## src/rtl/cmd_seq_pkg.sv

```systemverilog
// Shared opcodes and FSM state encoding for the command sequencer.
package cmd_seq_pkg;

    localparam logic [7:0] OP_EFB = 8'h80;
    localparam logic [7:0] OP_EF  = 8'h40;

    typedef enum logic [1:0] {
        IDLE,
        TRI,
        EFB,
        EF
    } state_e;

endpackage

```

## src/rtl/cmd_seq_store.sv

```systemverilog
// Triangle record store: one synchronous write port, one combinational read
// port, no reset, so contents survive a sequencer reset.
module cmd_seq_store #(
    parameter int BEAT_W = 240,
    parameter int DEPTH  = 8,
    localparam int AW    = $clog2(DEPTH)
) (
    input  logic              clk,
    input  logic              we,
    input  logic [AW-1:0]     waddr,
    input  logic [BEAT_W-1:0] wdata,
    input  logic [AW-1:0]     raddr,
    output logic [BEAT_W-1:0] rdata
);

    logic [BEAT_W-1:0] mem [DEPTH];

    always_ff @(posedge clk) begin
        if (we) mem[waddr] <= wdata;
    end

    // Same-cycle write and read of one address returns the pre-write data.
    assign rdata = mem[raddr];

endmodule

```

## src/rtl/command_sequencer.sv

```systemverilog
// Streams stored triangle records, then EFB and EF commands, into the command
// FIFO. Define CMD_SEQ_LOOP_EN to re-run the latched frame after each frame_done.
module command_sequencer
    import cmd_seq_pkg::*;
#(
    parameter int BEAT_W  = 240,
    parameter int BEATS   = 2,
    parameter int NUM_TRI = 4,
    parameter int CNT_W   = 7,
    localparam int AW     = $clog2(NUM_TRI*BEATS),
    localparam int TW     = $clog2(NUM_TRI+1),
    localparam int BW     = $clog2(BEATS)
) (
    input  logic              clk,
    input  logic              rst_n,
    input  logic              store_we,
    input  logic [AW-1:0]     store_addr,
    input  logic [BEAT_W-1:0] store_wdata,
    input  logic              start,
    input  logic [TW-1:0]     num_tri,
    input  logic [CNT_W-1:0]  flush_blocks,
    input  logic              cmd_full,
    input  logic              draw_next,
    output logic [BEAT_W-1:0] cmd_wrdata,
    output logic              cmd_push,
    output logic              busy,
    output logic              frame_done
);

    state_e            state;
    logic [BW-1:0]     beat;
    logic [TW-1:0]     rec;
    logic [TW-1:0]     tri_lat;
    logic [CNT_W-1:0]  efb_cnt;
    logic              efb_ready;
`ifdef CMD_SEQ_LOOP_EN
    logic [CNT_W-1:0]  efb_lat;
`endif

    logic [AW-1:0]     rd_addr;
    logic [BEAT_W-1:0] rd_data;
    logic [TW-1:0]     num_tri_clamped;
    logic              last_beat;
    logic              push;
    logic              clear_rdy;

    cmd_seq_store #(
        .BEAT_W (BEAT_W),
        .DEPTH  (NUM_TRI*BEATS)
    ) u_store (
        .clk   (clk),
        .we    (store_we),
        .waddr (store_addr),
        .wdata (store_wdata),
        .raddr (rd_addr),
        .rdata (rd_data)
    );

    assign num_tri_clamped = (num_tri > TW'(NUM_TRI)) ? TW'(NUM_TRI) : num_tri;
    assign rd_addr         = AW'(int'(rec) * BEATS + int'(beat));
    assign last_beat       = (beat == BW'(BEATS-1));
    assign push            = (state != IDLE) && !cmd_full;
    assign clear_rdy       = push && (beat == '0) && (state == EFB || state == EF);
    assign cmd_push        = push;

    always_comb begin
        cmd_wrdata = '0;
        case (state)
            TRI:     cmd_wrdata = rd_data;
            EFB:     if (beat == '0) cmd_wrdata = BEAT_W'(OP_EFB);
            EF:      if (beat == '0) cmd_wrdata = BEAT_W'(OP_EF);
            default: cmd_wrdata = '0;
        endcase
    end

    always_ff @(posedge clk or negedge rst_n) begin
        if (!rst_n) begin
            state      <= IDLE;
            beat       <= '0;
            rec        <= '0;
            tri_lat    <= '0;
            efb_cnt    <= '0;
            efb_ready  <= 1'b1;
            busy       <= 1'b0;
            frame_done <= 1'b0;
`ifdef CMD_SEQ_LOOP_EN
            efb_lat    <= '0;
`endif
        end else begin
            frame_done <= 1'b0;
            // A draw_next in the same cycle as a clear wins.
            efb_ready  <= draw_next | (efb_ready & ~clear_rdy);
            case (state)
                IDLE: begin
                    if (!busy) begin
                        if (start) begin
                            tri_lat <= num_tri_clamped;
                            efb_cnt <= flush_blocks;
                            rec     <= '0;
                            busy    <= 1'b1;
`ifdef CMD_SEQ_LOOP_EN
                            efb_lat <= flush_blocks;
`endif
                        end
                    end else if (rec < tri_lat) begin
                        state <= TRI;
                    end else if (efb_cnt != '0 && efb_ready) begin
                        state <= EFB;
                    end else if (efb_ready) begin
                        state <= EF;
                    end
                end
                default: begin
                    if (push) begin
                        if (state == EFB && beat == '0) efb_cnt <= efb_cnt - CNT_W'(1);
                        if (last_beat) begin
                            beat  <= '0;
                            state <= IDLE;
                            if (state == TRI) rec <= rec + TW'(1);
                            if (state == EF) begin
                                frame_done <= 1'b1;
`ifdef CMD_SEQ_LOOP_EN
                                rec     <= '0;
                                efb_cnt <= efb_lat;
`else
                                busy    <= 1'b0;
`endif
                            end
                        end else begin
                            beat <= beat + BW'(1);
                        end
                    end
                end
            endcase
        end
    end

endmodule
```

## config.mk

```make
export PLATFORM = ihp-sg13g2
export DESIGN_NAME = command_sequencer
export DESIGN_NICKNAME = d
export VERILOG_FILES = /design/src/rtl/cmd_seq_pkg.sv /design/src/rtl/cmd_seq_store.sv /design/src/rtl/command_sequencer.sv
export SDC_FILE = /design/constraint.sdc
export NUM_CORES = 2
export LEC_CHECK = 0
export ABC_AREA = 1
export BUFFER_PORTS_ARGS = -buffer_cell sg13g2_buf_1
export CORE_UTILIZATION = 61
export CTS_BUF_LIST = sg13g2_buf_16
export CTS_CLUSTER_SIZE = 7
export DETAILED_ROUTE_END_ITERATION = 16
export PLACE_DENSITY = 0.81
export SLEW_MARGIN = 20
export SYNTH_ARGS = -nofsm -noshare
export SYNTH_HDL_FRONTEND = slang
export SYNTH_HIERARCHICAL = 1
export SYNTH_SLANG_ARGS = --single-unit
```

## constraint.sdc

```tcl
create_clock -name clk -period 1.3 [get_ports clk]
set_input_delay 0.065 -clock clk [delete_from_list [all_inputs] [get_ports clk]]
set_output_delay 0.065 -clock clk [all_outputs]
set_load 0.005 [all_outputs]
```

# Word-level counts from Yosys, hierarchy flattened
# Memories as Yosys holds them, arrays and structs flattened.
# Cells that the tools add are included.
# totals
ramBits,1920
memories,1
in_bits,259
elab_cells,84
ff_bits,19
out_inout_bits,243
# memory_table
name,words,word_bits,rd,rd_ports_with_merged_regs,wr,line_no,source
u_store.mem,8,240,1,0,1,cmd_seq_store.sv:16,logic [BEAT_W-1:0] mem [DEPTH];
# op_classes
n_bitwise,6
eq_ne,7
reduce_logical,21
mux,35
addsub,4
magnitude_cmp,2
# ops
operator,count
$pmux 240 s3,1
$mux 7,6
$mux 3,7
$mux 2,7
$mux 1,13
$reduce_bool 2->1,6
$mux 8,1
$reduce_and 4->1,2
$reduce_bool 7->1,1
$sub 7x1->7 const B,1
$ne 2x2->1 const B,3
$reduce_and 3->1,2
$logic_and 1x1->1,5
$reduce_and 5->1,1
$eq 2x2->1 const B,2
$ne 4x4->1 const B,1
$not 1->1,4
$add 3x1->3,1
$add 3x1->3 const B,1
$gt 3x3->1 const B,1
$lt 3x3->1,1
$eq 2x1->1 const B,1
$logic_not 2->1,1
$reduce_and 2->1,1
5 further kinds,5

# Logic depth before layout (Yosys ltp)
# logic_depth
ltp_word,7
ltp_mapped,13
mapped_depth_nobuf,9

# Cells and area by module
# Netlist, hierarchy kept.
# by_module_without_submodules
module,cells_per_inst,area_per_inst_um2,n_inst,seq_area_each_um2
cmd_seq_store,12381,183368.7,1,94058.5
command_sequencer,420,4486.9,1,930.8

# Least setup slack after synthesis
# Ideal clock, no wire load.
# synth_timing
path_kind,register -> output
startpoint,reg rec[1]
endpoint,out cmd_wrdata[6]
slack_ps,197
arrival_time_ps,1038
path_buffers,5
required_time_ps,1235
path_stages_with_launch,14
path_cell_list,dfrbpq_1 buf_16 inv_2 buf_8 buf_16 buf_16 buf_8 nand2b_1 nand2_1 nand2_1 nand2_1 nand2_1 inv_1 o21ai_1
# synth_via
elab_chain_len,3
# synth_rtl
element,line_no,source
start: declaration,command_sequencer.sv:32,logic [TW-1:0] rec;
start signal: assignment,command_sequencer.sv:119,if (state == TRI) rec <= rec + TW'(1);
$add 3x1->3,command_sequencer.sv:60,assign rd_addr = AW'(int'(rec) * BEATS + int'(beat));
$mem_v2 8x240,--,
net rd_data[6],command_sequencer.sv:41,logic [BEAT_W-1:0] rd_data;
$pmux 240 s3,command_sequencer.sv:68,case (state)
end: declaration,command_sequencer.sv:24,"output logic [BEAT_W-1:0] cmd_wrdata,"
# The timed path passes the listed nets, and every way through them passes these cells.

# Worst setup path in the final report
# layout_timing
startpoint,reg rec[1]
endpoint,out cmd_wrdata[7]
# Same word-level chain as after synthesis.

==> run metrics <==
row cnt=146; DRT Metal2 WL=238400 µm; Crit path buffers/inverters=7; final period utilization=1.429; area share of the leading cell type in the synthesized netlist=0.5057; Power, Total=242600 µW; drt pass-1 iters=5; Yosys warning count=4; Mapped Cells=12800; Root Driver=buf_16; Clock Pin Slew Worst Setup and Hold Paths=20 ps; crit path capture type=output port; DRC violations left=0; synth top area cells=dfrbpq_1 (51%), nand2_1 (17%), o21ai_1 (8.2%); final setup fails=267; Starting Density=0.6140; static leakage=6.275 µW; R2R Setup Slk=-50 ps; CTS tree=done; gpl congestion=0.5204; Port Buffers=501; top post-synthesis cells by count=nand2_1 (4353), dfrbpq_1 (1939), o21ai_1 (1696); Die W=589.9 µm; violated checks=fanout limit, setup timing; CP Launch Type=flop; Routed Antenna Nets=0; max-cap violations=0; P&R area growth vs syn=31.44%; Total GRT Usage=0.1546; CP Cell Sequence=inv_4, buf_8, buf_16, buf_16, buf_2, nand2_1, nand3_1, nand2_1, nand2_1, nand2_1, inv_2, o21ai_1, buf_2; largest net degree at the start of global routing=17; register area share after synthesis=0.5057; Hold Path Class=in -> reg; clock sinks=1939; Worst-Margin Slew=344.8 ps; top_reg_cell synth=dfrbpq_1; Die Ht=589.9 µm; Worst EP required=1240 ps; count of final hold-check violations=0; first-pass GRT wire length=653600 µm; Crit-path slowest cell=dfrbpq_2; mean post-synth cell area=14.68 µm²; most used cell, CP=nand2_1; Max Clock Freq=538.3 MHz; vias in the first global route=90980; Logic pwr share=0.321; Routed Metal4 length=47550 µm; RSZ-0062 raised after global routing=true; Rel. slew slack=0.8625; critical path's largest stage delay=250 ps; layout net count=16990; die area=0.3480 mm²; share of cells above drive strength 1=0.1788; Worst-Skew Late Latency=460 ps; pre-CTS setup slack=-254.5 ps; total congestion overflow=0; Net Sw Frac=0.2638; synth unique cells=29; Seq pwr share=0.409; per-cell routed wire length=27.69 µm; Final WS setup=-557.7 ps; H-tree depth=6; crit path DAT=1790 ps; max-slew violations=0; final setup skew=11.22 ps; Power Dens Cells=982.6 mW/mm²; status=finished, violations left; Period minus WS final=1858 ps; pins over their fanout limit=1; most common cell in the netlist=nand2_1; Metal3 wire length=178100 µm; cell family with the largest share of critical-path delay=buffers and inverters; non-filler cells, final=16770; I/O pin total=502; Vias/cell=5.877; dpl hpwl=289900 µm; Cell Area, Synth=0.1879 mm²; CP Class=reg -> out; tap cells=0; CTS Buffer Depth=4; flops & latches, synth=1939; placed insts=16010; Post-Route WL=464500 µm; Int Power=178600 µW; area leader, netlist=dfrbpq_1; Critical Path Fanout Max=8; via count=98560; cts bufs inserted=358; initial antenna violation count=8; Clk pwr share=0.270; peak supply drop=0.04883 V; Core Area=0.3060 mm²; initial DRC count=9175; NetSw=64000 µW
[logic make-up (layout without fill, tap and decap cells)]
family,Yosys count,count (layout),synth area share
AO/OA/AOI/OAI,2181,2181,0.1053
XOR/XNOR,3,3,0.0002318
buffers and inverters,2342,4391,0.1292
flip-flops,1939,1939,0.5057
multiplexers,1,1,0.00009658
other,1,1923,0.00003863
AND/OR/NAND/NOR,6334,6334,0.2594
[power groups by stage]
stage	combinational, µW	clock [µW]	sequential [µW]
final	77800	65500	99300
after global routing	83200	67600	100000
after CTS	66900	65000	98900
after detailed placement	55600	0	99300
after global placement	54400	0	99000
after floorplan	37700	0	98000
[state kept, by name (all words and copies together) (netlist names)]
register,flops
state,2
efb_ready,1
tri_lat,3
u_store/mem,1920
busy,1
frame_done,1
rec,3
beat,1
efb_cnt,7
[worst register-to-register path: stages (launching register included)]
cell and delay, ps:
dfrbpq_1 250, nor2_2 150, nand3_1 280, nand2_2 80, o21ai_1 100, buf_1 180
nor2_2 70, nand2_1 80, nand2_1 40
[cell usage in the layout, fill, tap and decap left out, types with 4 or more instances in the layout]
| master | instances |
|---|---|
| a21oi_2 | 92 |
| nand3_1 | 496 |
| nand2b_2 | 4 |
| nor2b_1 | 255 |
| inv_1 | 1462 |
| nand2_1 | 3495 |
| buf_2 | 521 |
| buf_8 | 343 |
| nor2_1 | 449 |
| o21ai_1 | 1696 |
| nor2_2 | 54 |
| buf_1 | 920 |
| dfrbpq_1 | 1937 |
| buf_4 | 224 |
| dlygate4sd3_1 | 259 |
| nand2b_1 | 479 |
| nand2_2 | 869 |
| a21oi_1 | 391 |
| buf_16 | 657 |
| tiehi | 1920 |
| nor2b_2 | 228 |
[area by class of cell]
cell class / count / area, µm²
inverter: 1467 / 8009
tie: 1920 / 13930
multi-input combinational: 8519 / 73190
sequential: 1939 / 94990
clock buffer: 401 / 18190
antenna: 3 / 16.33
fill: 10210 / 59040
timing repair buffer: 2523 / 38590
[path summary, 6_finish.rpt]
check | start | endpoint | depth (start not counted)
setup / recovery | rec[1] | cmd_wrdata[7] | 13
hold / removal | store_addr[2] | u_store/mem[2][22] | 5
setup reg to reg | state[1] | efb_cnt[5] | 8
hold reg to reg | u_store/mem[4][127] | u_store/mem[4][127] | 2
max in group asynchronous | rst_n | rec[1] | 3
min in group asynchronous | rst_n | tri_lat[1] | 2
[stage by stage]
step	setup TNS, ps	hold WS (ps)	area, µm²	utilization
after floorplan	0	117.7	201800	-
after global placement	-5924	193.8	209800	0.6856
after detailed placement	-19800	193.0	209900	0.6859
after CTS	-137450	11.61	240800	0.7872
after global routing	-169240	37.45	246900	0.8070
final	-103830	172.9	246900	0.8070
[per-layer routing]
metal   track usage  vias up  share of wire
Metal2       0.3984    45280           0.51
Metal4      0.01345       74           0.10
Metal1            -    47170              -
Metal3       0.2234     6043           0.38
Metal5            0        -        0.00082
[timing repair]
| action | CTS | global route |
|---|---|---|
| cloned | 0 | 0 |
| hold buffers | 259 | 0 |
| setup buffers | 61 | 65 |
| pin swaps | 339 | 401 |
| setup endpoints to repair | 241 | 256 |
| hold endpoints to repair | 1941 | 0 |
| resized for setup | 1179 | 1085 |
No activity file was read; power rests on OpenSTA's default activity.
